This run uses the IHP SG13G2 PDK with a modified .lib file. The gates' delay, capacitance and power values were changed, so the results differ from those of the original IHP SG13G2. The other PDK files (.lef, .gds, wire RC) are unchanged.

<file path="config.mk">
export PLATFORM = ihp-sg13g2
export DESIGN_NAME = ifetch
export DESIGN_NICKNAME = d
export VERILOG_FILES = /design/src/rtl/ifetch.sv
export SDC_FILE = /design/constraint.sdc
export NUM_CORES = 1
export LEC_CHECK = 0
export ABC_CLOCK_PERIOD_IN_PS = 9830
export BUFFER_PORTS_ARGS = -buffer_cell sg13g2_buf_2
export CAP_MARGIN = 20
export CORE_AREA = 18 18 202 205
export DETAILED_ROUTE_END_ITERATION = 10
export DIE_AREA = 0 0 220 223
export LIB_FILES = /design/modified/sg13g2_stdcell_typ_1p20V_25C.lib
export MAX_ROUTING_LAYER = Metal4
export PLACE_DENSITY = 0.76
export SLEW_MARGIN = 20
export SYNTH_ARGS = -nofsm -noshare
export SYNTH_HDL_FRONTEND = slang
export SYNTH_SLANG_ARGS = --single-unit
</file>
<file path="constraint.sdc">
create_clock -name clk -period 9.83 [get_ports clk]
set_clock_uncertainty 0.15 [all_clocks]
set_input_delay 0.4915 -clock clk [delete_from_list [all_inputs] [get_ports clk]]
set_output_delay 0.4915 -clock clk [all_outputs]
set_load 0.05 [all_outputs]
</file>
<file path="src/rtl/ifetch.sv">
// Instruction-fetch initiator: owns the PC, runs one bus transaction at a time,
// and presents the fetched {pc, instr} pair to decode under stall/redirect control.
module ifetch #(
  parameter logic [63:0] RESET_PC = 64'h8000_0000
) (
  input  logic        clk,
  input  logic        reset,
  output logic        ireq_valid,
  output logic [63:0] ireq_addr,
  input  logic        iresp_addr_ok,
  input  logic        iresp_data_ok,
  input  logic [31:0] iresp_data,
  input  logic        redirect_valid,
  input  logic [63:0] redirect_pc,
  input  logic        stall,
  output logic        out_valid,
  output logic [63:0] out_pc,
  output logic [31:0] out_instr
);

  localparam int unsigned XLEN = 64;
  localparam int unsigned ILEN = 32;
  localparam logic [XLEN-1:0] PC_STEP = XLEN'(4);

  typedef enum logic [1:0] {
    IDLE,
    REQ,
    HOLD,
    DROP
  } state_t;

  state_t            state;
  logic [XLEN-1:0]   pc;
  logic [XLEN-1:0]   pend_pc;
  logic [ILEN-1:0]   instr_q;

  // Address acceptance carries no information for a single-outstanding initiator.
  logic unused_addr_ok;
  assign unused_addr_ok = iresp_addr_ok;

  // Address and presented word come straight from state registers.
  assign ireq_addr = pc;
  assign out_pc    = pc;
  assign out_instr = instr_q;

  // Fetch FSM; the valid flags are registered alongside the state they decode.
  always_ff @(posedge clk or posedge reset) begin
    if (reset) begin
      state      <= IDLE;
      pc         <= RESET_PC;
      pend_pc    <= '0;
      instr_q    <= '0;
      ireq_valid <= 1'b0;
      out_valid  <= 1'b0;
    end else begin
      case (state)
        IDLE: begin
          state      <= REQ;
          ireq_valid <= 1'b1;
        end

        REQ: begin
          if (iresp_data_ok && redirect_valid) begin
            pc <= redirect_pc;
          end else if (iresp_data_ok) begin
            instr_q    <= iresp_data;
            state      <= HOLD;
            ireq_valid <= 1'b0;
            out_valid  <= 1'b1;
          end else if (redirect_valid) begin
            // Request must stay on the bus; remember where to go once it drains.
            pend_pc <= redirect_pc;
            state   <= DROP;
          end
        end

        DROP: begin
          if (iresp_data_ok) begin
            pc    <= redirect_valid ? redirect_pc : pend_pc;
            state <= REQ;
          end else if (redirect_valid) begin
            pend_pc <= redirect_pc;
          end
        end

        HOLD: begin
          if (redirect_valid) begin
            pc         <= redirect_pc;
            state      <= REQ;
            ireq_valid <= 1'b1;
            out_valid  <= 1'b0;
          end else if (!stall) begin
            pc         <= pc + PC_STEP;
            state      <= REQ;
            ireq_valid <= 1'b1;
            out_valid  <= 1'b0;
          end
        end

        default: begin
          state      <= IDLE;
          ireq_valid <= 1'b0;
          out_valid  <= 1'b0;
        end
      endcase
    end
  end

endmodule

</file>
<file path="ihp-sg13g2_excerpts/config.mk">
# Excerpt of ihp-sg13g2/config.mk
# A value set with ?= is a default, which the design's own settings replace.
export DONT_USE_CELLS += \
sg13g2_lgcp_1 \
sg13g2_sighold \
sg13g2_slgcp_1 \
sg13g2_dfrbp_2
export MIN_ROUTING_LAYER    ?= Metal2
export MAX_ROUTING_LAYER    ?= Metal5
</file>
<file path="ihp-sg13g2_excerpts/tech.lef">
# Excerpt of ihp-sg13g2/lef/sg13g2_tech.lef
LAYER Metal2
  TYPE ROUTING ;
  DIRECTION VERTICAL ;
  PITCH 0.48 ;
  WIDTH 0.20 ;
END Metal2
LAYER Metal3
  TYPE ROUTING ;
  DIRECTION HORIZONTAL ;
  PITCH 0.42 ;
  WIDTH 0.20 ;
END Metal3
LAYER Metal4
  TYPE ROUTING ;
  DIRECTION VERTICAL ;
  PITCH 0.48 ;
  WIDTH 0.20 ;
END Metal4
LAYER Metal5
  TYPE ROUTING ;
  DIRECTION HORIZONTAL ;
  PITCH 0.42 ;
  WIDTH 0.20 ;
END Metal5
# Excerpt of ihp-sg13g2/lef/sg13g2_stdcell.lef
SITE CoreSite
  CLASS CORE ;
  SIZE 0.48 BY 3.78 ;
END CoreSite
</file>
<file path="ihp-sg13g2_excerpts/setRC.tcl">
# Excerpt of ihp-sg13g2/setRC.tcl
# kohm/um and pF/um, for estimates until the routed wires are extracted.
set_layer_rc -layer Metal2 -resistance 2.53519E-03 -capacitance 1.69121E-04
set_layer_rc -layer Metal3 -resistance 1.54329E-03 -capacitance 1.82832E-04
set_layer_rc -layer Metal4 -resistance 6.31424E-04 -capacitance 1.66454E-04
set_layer_rc -layer Metal5 -resistance 6.84051E-04 -capacitance 8.57431E-05
set_wire_rc -signal -resistance 2.07259E-03 -capacitance 1.73072E-04
set_wire_rc -clock -resistance 2.48603E-03 -capacitance 1.44812E-04
</file>
<file path="ihp-sg13g2_excerpts/modified/cells.lib">
/* modified .lib: these are not the original PDK's values */
/* Excerpt of the modified library that the flow read. Cells: for some kinds of gate, the type with
   the most instances after synthesis of the first run. Some cells of the worst setup path after
   synthesis of the first run are included. Delay tables are given for some arcs of that path, cut
   to the rows and columns near its slews and loads. Where several tables fit an arc's edges, the
   slowest sets its delay; tables that set no delay on this path are left out. The other tables are
   samples, cut to their first index points. Everything else is left out. */
/* /design/modified/sg13g2_stdcell_typ_1p20V_25C.lib (modified) */
library (sg13g2_stdcell_typ_1p20V_25C) {
  delay_model : table_lookup;
  capacitive_load_unit (1,pf);
  leakage_power_unit : "1pW";
  time_unit : "1ns";
  voltage_unit : "1V";
  nom_voltage : 1.2;
  power_lut_template (POWER_7x7ds1) {
    variable_1 : input_transition_time;
    variable_2 : total_output_net_capacitance;
  }
  lu_table_template (TIMING_DELAY_7x7ds1) {
    variable_1 : input_net_transition;
    variable_2 : total_output_net_capacitance;
  }
  power_lut_template (passive_POWER_7x1ds1) {
    variable_1 : input_transition_time;
  }
  cell (sg13g2_a21o_1) {
    area : 12.7008;
    pin (X) {
      direction : "output";
      function : "((A1*A2)+B1)";
      max_capacitance : 0.3;
      timing () {
        related_pin : "A2";
        timing_sense : positive_unate;
        timing_type : combinational;
        when : "!B1";
        cell_fall (TIMING_DELAY_7x7ds1) {
          index_1 ("0.0186, 0.0966, 0.174");
          index_2 ("0.001, 0.0234");
          values ( \
            "0.142785, 0.234347", \
            "0.187162, 0.279658", \
            "0.218045, 0.312495" \
          );
        }
      }
    }
    pin (A1) {
      direction : "input";
      capacitance : 0.00353285;
      rise_capacitance : 0.00352297;
      fall_capacitance : 0.00354275;
    }
    pin (A2) {
      direction : "input";
      capacitance : 0.00364954;
      rise_capacitance : 0.00370681;
      fall_capacitance : 0.00359226;
    }
    pin (B1) {
      direction : "input";
      capacitance : 0.00342112;
      rise_capacitance : 0.00350475;
      fall_capacitance : 0.0033375;
    }
  }
  cell (sg13g2_a21oi_1) {
    area : 9.072;
    cell_leakage_power : 116.767;
    pin (Y) {
      direction : "output";
      function : "!((A1*A2)+B1)";
      max_capacitance : 0.3;
    }
    pin (A1) {
      direction : "input";
      capacitance : 0.0039181;
      rise_capacitance : 0.0038817;
      fall_capacitance : 0.0039545;
    }
    pin (A2) {
      direction : "input";
      capacitance : 0.00396434;
      rise_capacitance : 0.00402457;
      fall_capacitance : 0.00390411;
    }
    pin (B1) {
      direction : "input";
      capacitance : 0.00374178;
      rise_capacitance : 0.00383344;
      fall_capacitance : 0.00365013;
    }
  }
  cell (sg13g2_and2_1) {
    area : 9.072;
    cell_leakage_power : 137.61;
    pin (X) {
      direction : "output";
      function : "(A*B)";
      max_capacitance : 0.3;
    }
    pin (A) {
      direction : "input";
      capacitance : 0.00287309;
      rise_capacitance : 0.00287514;
      fall_capacitance : 0.00287104;
    }
    pin (B) {
      direction : "input";
      capacitance : 0.00286582;
      rise_capacitance : 0.00292613;
      fall_capacitance : 0.0028055;
    }
  }
  cell (sg13g2_and4_1) {
    area : 14.5152;
    pin (X) {
      direction : "output";
      function : "(A*B*C*D)";
      max_capacitance : 0.3;
      timing () {
        related_pin : "A";
        timing_sense : positive_unate;
        timing_type : combinational;
        cell_rise (TIMING_DELAY_7x7ds1) {
          index_1 ("0.3294, 0.6408, 1.263");
          index_2 ("0.001, 0.0234, 0.039");
          values ( \
            "0.285662, 0.405874, 0.469844", \
            "0.359419, 0.488484, 0.552346", \
            "0.462805, 0.611301, 0.675541" \
          );
        }
      }
    }
    pin (A) {
      direction : "input";
      capacitance : 0.00267784;
      rise_capacitance : 0.00266273;
      fall_capacitance : 0.00269295;
    }
    pin (B) {
      direction : "input";
      capacitance : 0.00282024;
      rise_capacitance : 0.00285919;
      fall_capacitance : 0.00278128;
    }
    pin (C) {
      direction : "input";
      capacitance : 0.00281504;
      rise_capacitance : 0.00286452;
      fall_capacitance : 0.00276557;
    }
    pin (D) {
      direction : "input";
      capacitance : 0.00282404;
      rise_capacitance : 0.00288418;
      fall_capacitance : 0.00276389;
    }
  }
  cell (sg13g2_buf_1) {
    area : 7.2576;
    cell_leakage_power : 77.2219;
    pin (X) {
      direction : "output";
      function : "A";
      max_capacitance : 0.3;
      internal_power () {
        related_pin : "A";
        rise_power (POWER_7x7ds1) {
          index_1 ("0.0186, 0.0966, 0.174");
          index_2 ("0.001, 0.0234");
          values ( \
            "0.0101717, 0.0109015", \
            "0.00968863, 0.0102868", \
            "0.00975625, 0.0101951" \
          );
        }
      }
    }
    pin (A) {
      direction : "input";
      capacitance : 0.0026029;
      rise_capacitance : 0.00263664;
      fall_capacitance : 0.00256916;
    }
  }
  cell (sg13g2_buf_2) {
    area : 9.072;
    pin (X) {
      direction : "output";
      function : "A";
      max_capacitance : 0.6;
      timing () {
        related_pin : "A";
        timing_sense : positive_unate;
        timing_type : combinational;
        cell_rise (TIMING_DELAY_7x7ds1) {
          index_1 ("0.0186, 0.0966");
          index_2 ("0.001, 0.0468");
          values ( \
            "0.0633572, 0.142608", \
            "0.105664, 0.186137" \
          );
        }
      }
    }
    pin (A) {
      direction : "input";
      capacitance : 0.00301215;
      rise_capacitance : 0.00306245;
      fall_capacitance : 0.00296185;
    }
  }
  cell (sg13g2_dfrbpq_1) {
    area : 48.9888;
    cell_leakage_power : 372.677;
    pin (Q) {
      direction : "output";
      function : "IQ";
      max_capacitance : 0.3;
      timing () {
        related_pin : "CLK";
        timing_sense : non_unate;
        timing_type : rising_edge;
        cell_rise (TIMING_DELAY_7x7ds1) {
          index_1 ("0.0186, 0.0966, 0.174");
          index_2 ("0.0648, 0.108");
          values ( \
            "0.552257, 0.748306", \
            "0.614419, 0.810598", \
            "0.656282, 0.8524" \
          );
        }
      }
    }
    pin (CLK) {
      direction : "input";
      capacitance : 0.00398834;
      rise_capacitance : 0.00427586;
      fall_capacitance : 0.00365289;
      internal_power () {
        rise_power (passive_POWER_7x1ds1) {
          index_1 ("0.0186, 0.0966");
          values ( \
            "0.0152446, 0.0147115" \
          );
        }
      }
    }
    pin (D) {
      direction : "input";
      capacitance : 0.00204425;
      rise_capacitance : 0.00202972;
      fall_capacitance : 0.0020588;
    }
    pin (RESET_B) {
      direction : "input";
      capacitance : 0.00732479;
      rise_capacitance : 0.00733909;
      fall_capacitance : 0.00731287;
    }
    ff (IQ,IQN) {
      clear : "RESET_B'";
      clocked_on : "CLK";
      next_state : "D";
    }
  }
  cell (sg13g2_inv_1) {
    area : 5.4432;
    cell_leakage_power : 69.9336;
    pin (Y) {
      direction : "output";
      function : "!(A)";
      max_capacitance : 0.3;
      timing () {
        related_pin : "A";
        timing_sense : negative_unate;
        timing_type : combinational;
        cell_rise (TIMING_DELAY_7x7ds1) {
          index_1 ("0.0186, 0.0966, 0.174");
          index_2 ("0.001, 0.0234");
          values ( \
            "0.0382503, 0.157908", \
            "0.0740901, 0.236925", \
            "0.0919943, 0.299516" \
          );
        }
      }
    }
    pin (A) {
      direction : "input";
      capacitance : 0.00430117;
      rise_capacitance : 0.0043788;
      fall_capacitance : 0.00422357;
    }
  }
  cell (sg13g2_mux2_1) {
    area : 18.144;
    cell_leakage_power : 354.728;
    pin (X) {
      direction : "output";
      function : "(!S*A0)+(S*A1)";
      max_capacitance : 0.3;
      timing () {
        related_pin : "A0";
        timing_sense : positive_unate;
        timing_type : combinational;
        cell_rise (TIMING_DELAY_7x7ds1) {
          index_1 ("0.0186, 0.0966");
          index_2 ("0.001, 0.0234, 0.039");
          values ( \
            "0.0847611, 0.160528, 0.208152", \
            "0.122863, 0.198986, 0.246714" \
          );
        }
      }
      internal_power () {
        related_pin : "S";
        rise_power (POWER_7x7ds1) {
          index_1 ("0.0186, 0.0966, 0.174");
          index_2 ("0.001, 0.0234, 0.039");
          values ( \
            "0.0127075, 0.0132403, 0.0132788", \
            "0.0125796, 0.0130854, 0.0131672", \
            "0.0125359, 0.0129426, 0.0130289" \
          );
        }
      }
    }
    pin (A0) {
      direction : "input";
      capacitance : 0.00308641;
      rise_capacitance : 0.00313354;
      fall_capacitance : 0.00303927;
    }
    pin (A1) {
      direction : "input";
      capacitance : 0.00320192;
      rise_capacitance : 0.00324886;
      fall_capacitance : 0.00315498;
    }
    pin (S) {
      direction : "input";
      capacitance : 0.00560584;
      rise_capacitance : 0.00565721;
      fall_capacitance : 0.00555447;
    }
  }
  cell (sg13g2_nand2_1) {
    area : 7.2576;
    cell_leakage_power : 64.184;
    pin (Y) {
      direction : "output";
      function : "!(A*B)";
      max_capacitance : 0.3;
    }
    pin (A) {
      direction : "input";
      capacitance : 0.00308795;
      rise_capacitance : 0.00313257;
      fall_capacitance : 0.00304332;
    }
    pin (B) {
      direction : "input";
      capacitance : 0.00318659;
      rise_capacitance : 0.00331275;
      fall_capacitance : 0.00306041;
    }
  }
  cell (sg13g2_nand3_1) {
    area : 9.072;
    pin (Y) {
      direction : "output";
      function : "!(A*B*C)";
      max_capacitance : 0.3;
      timing () {
        related_pin : "B";
        timing_sense : negative_unate;
        timing_type : combinational;
        cell_fall (TIMING_DELAY_7x7ds1) {
          index_1 ("0.0186, 0.0966, 0.174, 0.3294, 0.6408");
          index_2 ("0.001, 0.0234");
          values ( \
            "0.05758, 0.203734", \
            "0.085645, 0.24091", \
            "0.104152, 0.27498", \
            "0.129105, 0.333209", \
            "0.163683, 0.427344" \
          );
        }
      }
    }
    pin (A) {
      direction : "input";
      capacitance : 0.00308135;
      rise_capacitance : 0.00311984;
      fall_capacitance : 0.00304287;
    }
    pin (B) {
      direction : "input";
      capacitance : 0.00322015;
      rise_capacitance : 0.00333295;
      fall_capacitance : 0.00310735;
    }
    pin (C) {
      direction : "input";
      capacitance : 0.00318771;
      rise_capacitance : 0.00331727;
      fall_capacitance : 0.00305816;
    }
  }
  cell (sg13g2_nor2_1) {
    area : 7.2576;
    cell_leakage_power : 69.6557;
    pin (Y) {
      direction : "output";
      function : "!(A+B)";
      max_capacitance : 0.3;
    }
    pin (A) {
      direction : "input";
      capacitance : 0.00352719;
      rise_capacitance : 0.00349413;
      fall_capacitance : 0.00356025;
    }
    pin (B) {
      direction : "input";
      capacitance : 0.00338611;
      rise_capacitance : 0.00347161;
      fall_capacitance : 0.00330059;
    }
  }
  cell (sg13g2_nor4_2) {
    area : 21.7728;
    pin (Y) {
      direction : "output";
      function : "!(A+B+C+D)";
      max_capacitance : 0.6;
      timing () {
        related_pin : "A";
        timing_sense : negative_unate;
        timing_type : combinational;
        cell_rise (TIMING_DELAY_7x7ds1) {
          index_1 ("0.0186, 0.0966, 0.174");
          index_2 ("0.001, 0.0468");
          values ( \
            "0.173478, 0.602338", \
            "0.21319, 0.642907", \
            "0.23917, 0.67338" \
          );
        }
      }
    }
    pin (A) {
      direction : "input";
      capacitance : 0.0066803;
      rise_capacitance : 0.00660313;
      fall_capacitance : 0.00675746;
    }
    pin (B) {
      direction : "input";
      capacitance : 0.00663191;
      rise_capacitance : 0.00661178;
      fall_capacitance : 0.00665202;
    }
    pin (C) {
      direction : "input";
      capacitance : 0.00657959;
      rise_capacitance : 0.00661217;
      fall_capacitance : 0.00654701;
    }
    pin (D) {
      direction : "input";
      capacitance : 0.00641941;
      rise_capacitance : 0.00663367;
      fall_capacitance : 0.00620514;
    }
  }
  cell (sg13g2_o21ai_1) {
    area : 9.072;
    cell_leakage_power : 91.1808;
    pin (Y) {
      direction : "output";
      function : "!((A1+A2)*B1)";
      max_capacitance : 0.3;
      timing () {
        related_pin : "A1";
        timing_sense : negative_unate;
        timing_type : combinational;
        cell_rise (TIMING_DELAY_7x7ds1) {
          index_1 ("0.0186, 0.0966, 0.174");
          index_2 ("0.001, 0.0234, 0.039");
          values ( \
            "0.0755309, 0.252699, 0.374012", \
            "0.107744, 0.289316, 0.410949", \
            "0.128689, 0.320654, 0.442733" \
          );
        }
      }
    }
    pin (A1) {
      direction : "input";
      capacitance : 0.00475389;
      rise_capacitance : 0.00488449;
      fall_capacitance : 0.00462328;
    }
    pin (A2) {
      direction : "input";
      capacitance : 0.00471025;
      rise_capacitance : 0.00497383;
      fall_capacitance : 0.00444666;
    }
    pin (B1) {
      direction : "input";
      capacitance : 0.00452558;
      rise_capacitance : 0.00465246;
      fall_capacitance : 0.00439869;
    }
  }
  cell (sg13g2_or3_1) {
    area : 12.7008;
    cell_leakage_power : 107.292;
    pin (X) {
      direction : "output";
      function : "(A+B+C)";
      max_capacitance : 0.3;
      timing () {
        related_pin : "A";
        timing_sense : positive_unate;
        timing_type : combinational;
        cell_rise (TIMING_DELAY_7x7ds1) {
          index_1 ("0.0186, 0.0966");
          index_2 ("0.001, 0.0234, 0.039");
          values ( \
            "0.0768221, 0.157314, 0.209329", \
            "0.125476, 0.206438, 0.258405" \
          );
        }
      }
    }
    pin (A) {
      direction : "input";
      capacitance : 0.00280177;
      rise_capacitance : 0.00281319;
      fall_capacitance : 0.00279035;
    }
    pin (B) {
      direction : "input";
      capacitance : 0.00272984;
      rise_capacitance : 0.00276953;
      fall_capacitance : 0.00269015;
    }
    pin (C) {
      direction : "input";
      capacitance : 0.00259533;
      rise_capacitance : 0.00269934;
      fall_capacitance : 0.00249132;
    }
  }
  cell (sg13g2_xnor2_1) {
    area : 14.5152;
    cell_leakage_power : 198.662;
    pin (Y) {
      direction : "output";
      function : "!(A^B)";
      max_capacitance : 0.3;
      timing () {
        related_pin : "B";
        timing_sense : positive_unate;
        timing_type : combinational;
        when : "A";
        cell_fall (TIMING_DELAY_7x7ds1) {
          index_1 ("0.0186, 0.0966, 0.174");
          index_2 ("0.001, 0.0234");
          values ( \
            "0.105032, 0.238257", \
            "0.151779, 0.288527", \
            "0.182132, 0.320569" \
          );
        }
      }
    }
    pin (A) {
      direction : "input";
      capacitance : 0.00747698;
      rise_capacitance : 0.00752112;
      fall_capacitance : 0.00743284;
    }
    pin (B) {
      direction : "input";
      capacitance : 0.00676745;
      rise_capacitance : 0.00679578;
      fall_capacitance : 0.00673912;
    }
  }
}
</file>
Results with the modified .lib:
==> After elaboration in Yosys (flattened, before gate mapping) <==
Index checks and enable logic that the tools add are counted.
Widths: inputs -> output; s select.
{ "word_totals": {"out_inout_bits": 162, "memories": 0, "rom_bits": 0, "input_bits": 102, "elab_cells": 55, "ff_bits": 164, "latch_bits": 0, "ramBits": 0} }
{ "classes": {"reduce_logical": 12, "eq_ne": 9, "shift": 0, "mux": 26, "div": 0, "order_cmp": 0, "bitwise_logic": 1, "mul": 0, "n_addsub": 1} }
{ "ops": {"columns": ["op", "count"], "rows": [
  ["$mux 64", 7],
  ["$pmux 64 s3", 1],
  ["$pmux 64 s2", 1],
  ["$add 64x3->64 const B", 1],
  ["$reduce_and 4->1", 4],
  ["$mux 2", 6],
  ["$mux 1", 8],
  ["$ne 2x2->1 const B", 4],
  ["$pmux 2 s4", 1],
  ["$ne 3x3->1 const B", 2],
  ["$reduce_bool 3->1", 2],
  ["$eq 2x2->1 const B", 2],
  ["$reduce_bool 2->1", 2],
  ["$pmux 1 s3", 1],
  ["$reduce_and 3->1", 1],
  ["$eq 2x1->1 const B", 1],
  ["$logic_not 2->1", 1],
  ["$pmux 1 s2", 1],
  ["$reduce_and 2->1", 1],
  ["$logic_and 1x1->1", 1],
  ["$not 1->1", 1]
]} }

==> Longest topological paths before layout <==
Gate-level depths: netlist of the first run.
{ "logic_depth": {"ltp_word": 4, "mapped_depth": 10, "ltp_nobuf": 6} }

==> Worst setup path after synthesis of the first run <==
No wires, ideal clock.
{ "synth_timing": {"path_kind": "register to register", "from": "reg pc[2] (netlist: ireq_addr[2])", "to": "reg pc[44] (netlist: ireq_addr[44])", "path_stages_with_launch": 9, "path_buffers": 2, "period_less_slack_ns": 2.711, "setup_ns": 0.204, "arrival_ns": 2.357, "setup_slack_ns": 7.119, "t_required_ns": 9.476, "cell_sequence": "dfrbpq_1 > and4_1 > buf_2 > nand3_1 > buf_4 > nor4_2 > nand3_1 > xnor2_1 > a21o_1"} }
{ "synth_between": {"elab_chain_len": 4} }
{ "synth_lines": {"columns": ["item", "line", "source"], "rows": [
  ["start, declared", "33", "logic [XLEN-1:0] pc;"],
  ["start signal, assigned", "64", "pc <= redirect_pc;"],
  ["start signal, assigned", "79", "pc <= redirect_valid ? redirect_pc : pend_pc;"],
  ["start signal, assigned", "88", "pc <= redirect_pc;"],
  ["$add 64x3->64", "93", "pc <= pc + PC_STEP;"],
  ["$mux 64", "92", "end else if (!stall) begin"],
  ["$mux 64", "87", "if (redirect_valid) begin"],
  ["$pmux 64 s3", "56", "case (state)"]
]} }
Every way passes these cells. The select of a mux whose other input is x is not followed.
A chain may end at the register's enable or synchronous reset.

==> Final worst setup path of the first run <==
{ "layout_timing": {"from": "reg state[1]", "to": "reg instr_q[12] (netlist: out_instr[12])"} }
{ "layout_between": {"elab_chain_len": 2} }
{ "layout_lines": {"columns": ["item", "line", "source"], "rows": [
  ["start, declared", "32", "state_t state;"],
  ["start signal, assigned", "49", "state <= IDLE;"],
  ["start signal, assigned", "58", "state <= REQ;"],
  ["start signal, assigned", "67", "state <= HOLD;"],
  ["$eq 2x1->1", "56", null],
  ["$reduce_and 3->1 (no source line)", null, null],
  ["end signal, assigned", "66", "instr_q <= iresp_data;"],
  ["end, declared", "35", "logic [ILEN-1:0] instr_q;"]
]} }
Every way passes these cells.

==> Cells and area after synthesis of the first run, for the excerpt's cell types <==
{ "synth_cell_usage": {"columns": ["cell_type", "count", "total_area_um2"], "rows": [
  ["dfrbpq_1", 164, 8034.2],
  ["buf_1", 137, 994.3],
  ["o21ai_1", 107, 970.7],
  ["mux2_1", 96, 1741.8],
  ["nand2_1", 74, 537.1],
  ["nand3_1", 60, 544.3],
  ["a21oi_1", 57, 517.1],
  ["nor2_1", 49, 355.6],
  ["inv_1", 33, 179.6],
  ["xnor2_1", 13, 188.7],
  ["and2_1", 12, 108.9],
  ["a21o_1", 9, 114.3],
  ["buf_2", 9, 81.6],
  ["and4_1", 8, 116.1],
  ["or3_1", 6, 76.2],
  ["nor4_2", 3, 65.3],
  ["other types (18)", 186, 2117.6],
  ["all cells", 1023, 16743.4]
]} }

==> Worst setup path after synthesis of the first run, arc by arc <==
No wires, ideal clock.
{ "synth_launch": {"path_kind": "register to register", "launch_clock_arrival_ns": 0.0000} }
{ "synth_arcs": {"columns": ["cell_type", "pins", "edges", "input_transition_ns", "fanout", "load_pF", "arc_delay_ns"], "rows": [
  ["dfrbpq_1", "CLK to Q", "rise to rise", 0.0000, 8, 0.0739, 0.5789],
  ["and4_1", "A to X", "rise to rise", 0.5013, 1, 0.0031, 0.3379],
  ["buf_2", "A to X", "rise to rise", 0.0728, 6, 0.0211, 0.1280],
  ["nand3_1", "B to Y", "rise to fall", 0.0629, 1, 0.0041, 0.0943],
  ["buf_4", "A to X", "fall to fall", 0.1368, 8, 0.0379, 0.1572],
  ["nor4_2", "A to Y", "fall to rise", 0.0529, 8, 0.0294, 0.4568],
  ["nand3_1", "B to Y", "rise to fall", 0.4762, 1, 0.0067, 0.2049],
  ["xnor2_1", "B to Y", "fall to fall", 0.1602, 1, 0.0036, 0.1927],
  ["a21o_1", "A2 to X", "fall to fall", 0.1339, 1, 0.0021, 0.2065]
]} }
{ "synth_capture": {"arrival_ns": 2.3571, "t_required_ns": 9.4762, "setup_slack_ns": 7.1191} }

Results with the modified .lib:
==> results of run 1 <==
flip-flops by register name (all words and copies together), names as in the netlist:
signal      flops
pend_pc        64
out_valid       1
ireq_addr      64
ireq_valid      1
state           2
out_instr      32
power breakdown:
part / internal, W / switching [W]
clock network: 0.000867 / 0.000270
logic: 0.000391 / 0.000580
registers: 0.00156 / 0.000130
total: 0.00281 / 0.000981
layout make-up:
class / instances / share of cell area
Clock buffer: 49 / 0.0741
Inverter: 33 / 0.00884
Clock inverter: 4 / 0.00107
Sequential cell: 164 / 0.396
Timing Repair Buffer: 373 / 0.157
Multi-Input combinational cell: 676 / 0.364
cell families after synthesis:
group,after synthesis,synth area share
flops,164,0.480
compound gates,242,0.146
mux,96,0.104
xor+xnor,20,0.0173
buf+inv,183,0.0790
simple gates,318,0.174
layout by cell type, fill, tap and decap left out:
| cell | count |
|---|---|
| nor3_2 | 1 |
| nor2_1 | 49 |
| and4_2 | 1 |
| nand2_1 | 74 |
| a21o_1 | 9 |
| nand3b_1 | 4 |
| inv_1 | 37 |
| xor2_1 | 7 |
| a21oi_1 | 57 |
| nand2b_1 | 12 |
| nor3_1 | 23 |
| and3_1 | 9 |
| buf_2 | 262 |
| nor4_1 | 10 |
| buf_8 | 33 |
| or2_1 | 5 |
| o21ai_1 | 107 |
| mux2_1 | 96 |
| a22oi_1 | 44 |
| and4_1 | 8 |
| nand4_1 | 15 |
| buf_1 | 111 |
| nand3_1 | 60 |
| or4_1 | 5 |
| a221oi_1 | 25 |
| dfrbpq_1 | 164 |
| or3_1 | 6 |
| nor4_2 | 3 |
| and3_2 | 3 |
| nor2b_1 | 17 |
| xnor2_1 | 13 |
| buf_16 | 16 |
| and2_1 | 12 |
| nor2_2 | 1 |
how the worst max path moves through the flow:
| stage | cells past startpoint | startpoint | end |
|---|---|---|---|
| 2_1_floorplan | 1 | reset | ireq_addr[0] |
| 3_3_place_gp | 8 | redirect_valid | out_instr[12] |
| 3_5_place_dp | 8 | redirect_valid | out_instr[12] |
| 4_1_cts | 7 | state[1] | out_instr[12] |
| 5_1_grt | 7 | state[1] | out_instr[12] |
| 6_report | 7 | state[1] | out_instr[12] |
critical path, cell delays in order (launching register included):
cell	delay, ns
dfrbpq_1	0.38
inv_1	0.31
nand2_1	0.18
nor3_1	1.18
buf_1	0.44
buf_1	0.28
buf_1	0.31
mux2_1	0.25
cells in the mapped netlist:
master	n	area, um^2
a21o_1	9	114
a21oi_1	57	517
a221oi_1	25	363
a22oi_1	44	477
and2_1	12	109
and3_1	9	114
and3_2	3	38.1
and4_1	8	116
and4_2	1	16.3
buf_1	137	994
buf_2	9	81.6
buf_4	3	43.5
buf_8	1	23.6
dfrbpq_1	164	8030
inv_1	33	180
mux2_1	96	1740
nand2_1	74	537
nand2b_1	12	109
nand3_1	60	544
nand3b_1	4	50.8
nand4_1	15	163
nor2_1	49	356
nor2_2	1	10.9
nor2b_1	17	154
nor3_1	23	209
nor3_2	1	16.3
nor4_1	10	109
nor4_2	3	65.3
o21ai_1	107	971
or2_1	5	45.4
or3_1	6	76.2
or4_1	5	72.6
xnor2_1	13	189
xor2_1	7	102
routing by layer:
metal   up-vias  share of wire  GRT usage
Metal1     4262              -          -
Metal2     4106           0.52      0.296
Metal3      331           0.43      0.177
Metal4        0          0.052    0.00611
Metal5        -              0          -
metrics by stage:
stage          area, um^2  worst slack, ns
2_1_floorplan       16700            0.693
4_1_cts             20300             6.18
3_5_place_dp        18800             6.15
3_3_place_gp        18800             6.24
6_report            20300             6.14
5_1_grt             20300             5.89
==> flow_summary_export.csv, run 1 <==
group,metric,value,unit
drt,firstDrtPassIters,4,
drt,drt-metal2-wl,22600,um
setup_path,r2r_start,"state[1]",
synthesis,yosysWarningCount,1,
setup_path,r2r_end,"out_instr[12]",
setup_path,start_kind,"register",
clock_network,cts_buffers,49,
clock_network,insertion_delay,0.46,ns
timing,finalHoldViolCount,0,
cells_and_area,area_growth,21.3,%
global_routing,grt_pass1_wl,64800,um
drt,drtIter0Drc,528,
synthesis,synth_cells,1023,
drt,wl_metal3,18600,um
cells_and_area,multi_input_area,0.00739,mm^2
status,violations,"fanout limit",
clock_network,cts_resized,0,
min_path,min_path_type,"in2reg",
setup_path,crit_required,9.93,ns
global_routing,grt_pass1_vias,8818,
min_path,hold_path_end,"out_instr[27]",
placement,gp_congestion,0.689,
setup_path,crit_path_end_kind,"register",
setup_path,critical_path_arrival,3.79,ns
clock_network,htree_levels,5,
floorplan,die_h,223,um
global_routing,antenna_found_initial,0,
timing,worstMarginPinSlew,1.47,ns
setup_path,rrSetupSlack,6.14,ns
drt,detail_route.wl_per_cell,33.5,um
min_path,whs_path_depth,2,
timing,relSlewSlack,0.414,
cells_and_area,seq_area,0.00803,mm^2
timing,finalCritPeriodShare,0.375,
synthesis,ys_seq_area_frac,0.480,
clock_network,cts.sinks,164,
clock_network,cts_setup_buffers,0,
floorplan,row_count,49,
timing,setup-violations-final,0,
pwr,peakVddDrop,2.73,mV
placement,io_buffer_count,262,
drt,wl_metal4,2280,um
clock_network,cts_tree,"built",
setup_path,cp_max_fo,8,
drt,ant_nets,0,
setup_path,r2r_cells,7,
floorplan,num_tap_cells,0,
floorplan,start_util,0.493,
drt,num_vias,8699,
timing,final_max_slew_viol_count,0,
drt,routed_via_density,6.70,
cells_and_area,final_util,0.598,
floorplan,ioPinCount,264,
pwr,leakage,723,nW
cells_and_area,diodes,0,
placement,dpl.hpwl,34000,um
synthesis,synth.cell_area,0.0167,mm^2
status,status,"complete, but fails checks",
pwr,power,0.00380,W
clock_network,clkSlewWorstSetupHoldPaths,0.04,ns
cells_and_area,layout-drive-gt1-share,0.246,
floorplan,core_area,0.0340,mm^2
cells_and_area,fillers,1748,
synthesis,yosys.cell_types.count,34,
min_path,min_from,"iresp_data[27]",
placement,placedCellCount,1246,
synthesis,avgSynthCellArea,16.4,um^2
global_routing,grt_usage,0.161,
timing,rsz0062_at_grt,"false",
synthesis,ys_ff_latch,164,
global_routing,grt_max_degree,17,
timing,tns,0,ns
pwr,p_per_area,187,mW/mm^2
cells_and_area,instances_no_fill,1299,
timing,worst_hold_slack,0.119,ns
clock_network,clockRootBuffer,"buf_8",
setup_path,critical_path_class,"reg2reg",
timing,fin_crit,3.69,ns
timing,max_freq,271,MHz
floorplan,die_w,220,um
global_routing,grt-ovfl-total,0,
timing,drv_fanout,1,
drt,wl,43500,um
synthesis,syn-num-nets,1125,
cells_and_area,fin_nets,1399,
job,cap_violations,0,
drt,drc,0,
clock_network,hold_buffers,0,
floorplan,design.die.area,0.0491,mm^2
clock_network,cts_max_path_buffers,3,
Power figures use the tool's default switching activity.
==> inputs of run 2 (changes only) <==
ABC_AREA = 1   (was default)
ABC_CLOCK_PERIOD_IN_PS = 3500   (was 9830)
CORE_AREA = 18 18 210 213   (was 18 18 202 205)
DIE_AREA = 0 0 228 231   (was 0 0 220 223)
PLACE_DENSITY = 0.75   (was 0.76)
clock period = 3.5 ns   (was 9.83 ns; I/O delays follow)
Results with the modified .lib:
==> flow_summary_export.csv, run 2 <==
group,metric,value,unit
pwr,seqPwrFrac,0.393,
timing,setup-violations-final,28,
synthesis,syn-num-nets,1510,
floorplan,die_h,231,um
global_routing,grt_pass1_vias,11300,
synthesis,ys_ff_latch,164,
floorplan,row_count,51,
setup_path,crit_path_end_kind,"register",
timing,finalCritPeriodShare,1.15,
setup_path,crit_required,3.60,ns
setup_path,cp_max_fo,6,
clock_network,cts.sinks,164,
cells_and_area,layout_common_cells,"nand2_1 (376), buf_2 (280), o21ai_1 (229)",
synthesis,ys_seq_area_frac,0.443,
drt,routed_via_density,5.84,
cells_and_area,layout-drive-gt1-share,0.207,
synthesis,yosysMostFrequentCell,"nand2_1",
setup_path,rrSetupSlack,-0.51,ns
drt,detail_route.wl_per_cell,25.7,um
global_routing,antenna_found_initial,0,
drt,drtIter0Drc,717,
timing,fin_crit,4.01,ns
timing,rsz0062_at_grt,"true",
synthesis,synth_commonest_cells,"nand2_1 (393), o21ai_1 (229), inv_1 (217)",
timing,tns,-8.96,ns
clock_network,clockRootBuffer,"buf_8",
synthesis,synth-main-ff-cell,"dfrbpq_1",
job,cap_violations,0,
timing,final_max_slew_viol_count,0,
clock_network,cts_tree,"built",
timing,worstMarginPinSlew,0.787,ns
placement,gp_congestion,0.730,
floorplan,ioPinCount,264,
setup_path,r2r_cells,25,
placement,dpl.hpwl,35200,um
min_path,min_path_type,"in2reg",
placement,io_buffer_count,262,
floorplan,design.die.area,0.0527,mm^2
floorplan,core_area,0.0369,mm^2
timing,drv_fanout,1,
setup_path,startpoint,"ireq_addr[3]",
clock_network,cts_max_path_buffers,3,
synthesis,synth_top_area_share,0.443,
placement,placed_cell_area,0.0208,mm^2
cells_and_area,fin_nets,2016,
synthesis,synth_area_leader_cell,"dfrbpq_1",
floorplan,num_tap_cells,0,
global_routing,grt_max_degree,17,
timing,finalHoldViolCount,0,
status,violations,"fanout limit, setup timing",
drt,wl_metal4,2880,um
cells_and_area,area_growth,36.0,%
synthesis,synth_cells,1408,
setup_path,r2r_start,"ireq_addr[3]",
setup_path,endpoint,"ireq_addr[59]",
synthesis,synth.cell_area,0.0181,mm^2
global_routing,grt_pass1_wl,76800,um
clock_network,insertion_delay,0.46,ns
clock_network,clkSlewWorstSetupHoldPaths,0.04,ns
pwr,peakVddDrop,9.17,mV
synthesis,yosys.cell_types.count,28,
cells_and_area,final_common_cell,"nand2_1",
synthesis,yosysWarningCount,1,
global_routing,grt_usage,0.170,
pwr,power.internal,0.00926,W
pwr,p_comb_frac,0.372,
synthesis,avgSynthCellArea,12.9,um^2
floorplan,die_w,228,um
pwr,clkPwrFrac,0.235,
drt,drc,0,
timing,max_freq,249,MHz
drt,drt-metal2-wl,24900,um
drt,ant_nets,0,
setup_path,critical_path_arrival,4.11,ns
clock_network,htree_levels,5,
drt,num_vias,11200,
timing,layout_setup_ws,-0.511,ns
drt,wl,49200,um
setup_path,r2r_end,"ireq_addr[59]",
drt,wl_metal3,21400,um
floorplan,start_util,0.491,
cells_and_area,diodes,0,
status,status,"complete, but fails checks",
clock_network,cts_buffers,49,
pwr,switching_share,0.318,
pwr,power.switching,0.00432,W
cells_and_area,final_util,0.668,
synthesis,synth_area_leaders,"dfrbpq_1 (44%), nand2_1 (16%), o21ai_1 (11%)",
pwr,p_per_area,550,mW/mm^2
global_routing,grt-ovfl-total,0,
cells_and_area,fin_area,0.0247,mm^2
setup_path,start_kind,"register",
pwr,leakage,687,nW
drt,firstDrtPassIters,5,
timing,relSlewSlack,0.686,
setup_path,critical_path_class,"reg2reg",
## run 2: cell count changes in the layout (fill, tap and decap cells not counted), sizes merged, moves of 13 or more
cell         change
dlygate4sd3     +99
inv            +187
nor2            -14
buf            +119
o21ai          +122
nand3           -17
a221oi          -14
nand2          +322
a22oi           -39
nand4           +47
mux2            -62
a21oi           -53
nor3            -13
## run 2: cell type report
| cell class | instances | area (um^2) |
|---|---|---|
| clock inverter | 4 | 21.8 |
| inverter | 220 | 1240 |
| fill | 1804 | 12200 |
| sequential | 164 | 8040 |
| multi-input combinational | 888 | 8020 |
| timing repair buffer | 591 | 5860 |
| clock buffer | 49 | 1500 |
## run 2: critical path, stage by stage, from the launching register on
cell	delay, ns
dfrbpq_2	0.32
nand2_2	0.09
nor2b_2	0.11
nand4_1	0.12
buf_2	0.13
nor2b_2	0.10
nand4_1	0.15
buf_1	0.13
nor2b_2	0.10
nand4_1	0.20
nor2b_2	0.18
nand4_1	0.27
nor2b_2	0.22
nand4_1	0.18
nor2b_1	0.23
nand4_1	0.25
nor2b_2	0.14
buf_2	0.16
buf_1	0.10
nand3_1	0.07
nand3_1	0.07
nand2_1	0.06
nand2_1	0.04
nand2_1	0.07
o21ai_1	0.07
inv_1	0.09
## run 2: cells by family after synthesis
| logic type | after synthesis | synth area share |
|---|---|---|
| xor+xnor | 10 | 0.00800 |
| flops | 164 | 0.443 |
| simple gates | 591 | 0.262 |
| mux | 34 | 0.0340 |
| buf+inv | 356 | 0.122 |
| compound gates | 253 | 0.131 |
## run 2: power groups by stage
stage	Combinational [W]	Clock, W	Sequential [W]
after floorplan	0.00257	0	0.00613
after global placement	0.00479	0	0.00532
after detailed placement	0.00483	0	0.00534
after CTS	0.00498	0.00321	0.00531
after global routing	0.00534	0.00330	0.00540
final	0.00505	0.00319	0.00533
## run 2: metal layers
metal,share of wire,vias up,track usage
Metal1,-,5583,-
Metal2,0.51,5094,0.309
Metal3,0.44,507,0.189
Metal4,0.058,0,0.00684
Metal5,0,-,-
## run 2: metrics by stage
step | hold WS, ns | std cells | power [W] | setup slack [ns]
final | 0.0257 | 1916 | 0.0136 | -0.511
after detailed placement | 0.269 | 1709 | 0.0102 | -0.496
after global placement | 0.268 | 1709 | 0.0101 | -0.233
after CTS | 0.00697 | 1943 | 0.0135 | -0.278
after floorplan | 0.195 | 1408 | 0.00870 | -0.920
after global routing | 0.00472 | 1916 | 0.0140 | -0.789
## run 2: what timing repair did
action / in CTS / in global routing
hold buffers: 99 / 0
setup buffers: 83 / 28
resized for setup: 24 / 49
pin swaps: 4 / 19
endpoints found under the hold margin: 142 / 0
endpoints found under the setup margin: 26 / 48
## run 2: worst min-delay path by stage
stage                     from            end  slack (ns)  cells past startpoint
2_1_floorplan   iresp_data[18]  out_instr[18]        0.19                      1
3_3_place_gp     iresp_data[1]   out_instr[1]        0.27                      2
3_5_place_dp    iresp_data[20]  out_instr[20]        0.27                      2
4_1_cts        redirect_pc[60]    pend_pc[60]       0.007                      5
5_1_grt        redirect_pc[54]    pend_pc[54]       0.005                      5
6_report       redirect_pc[54]    pend_pc[54]        0.03                      5
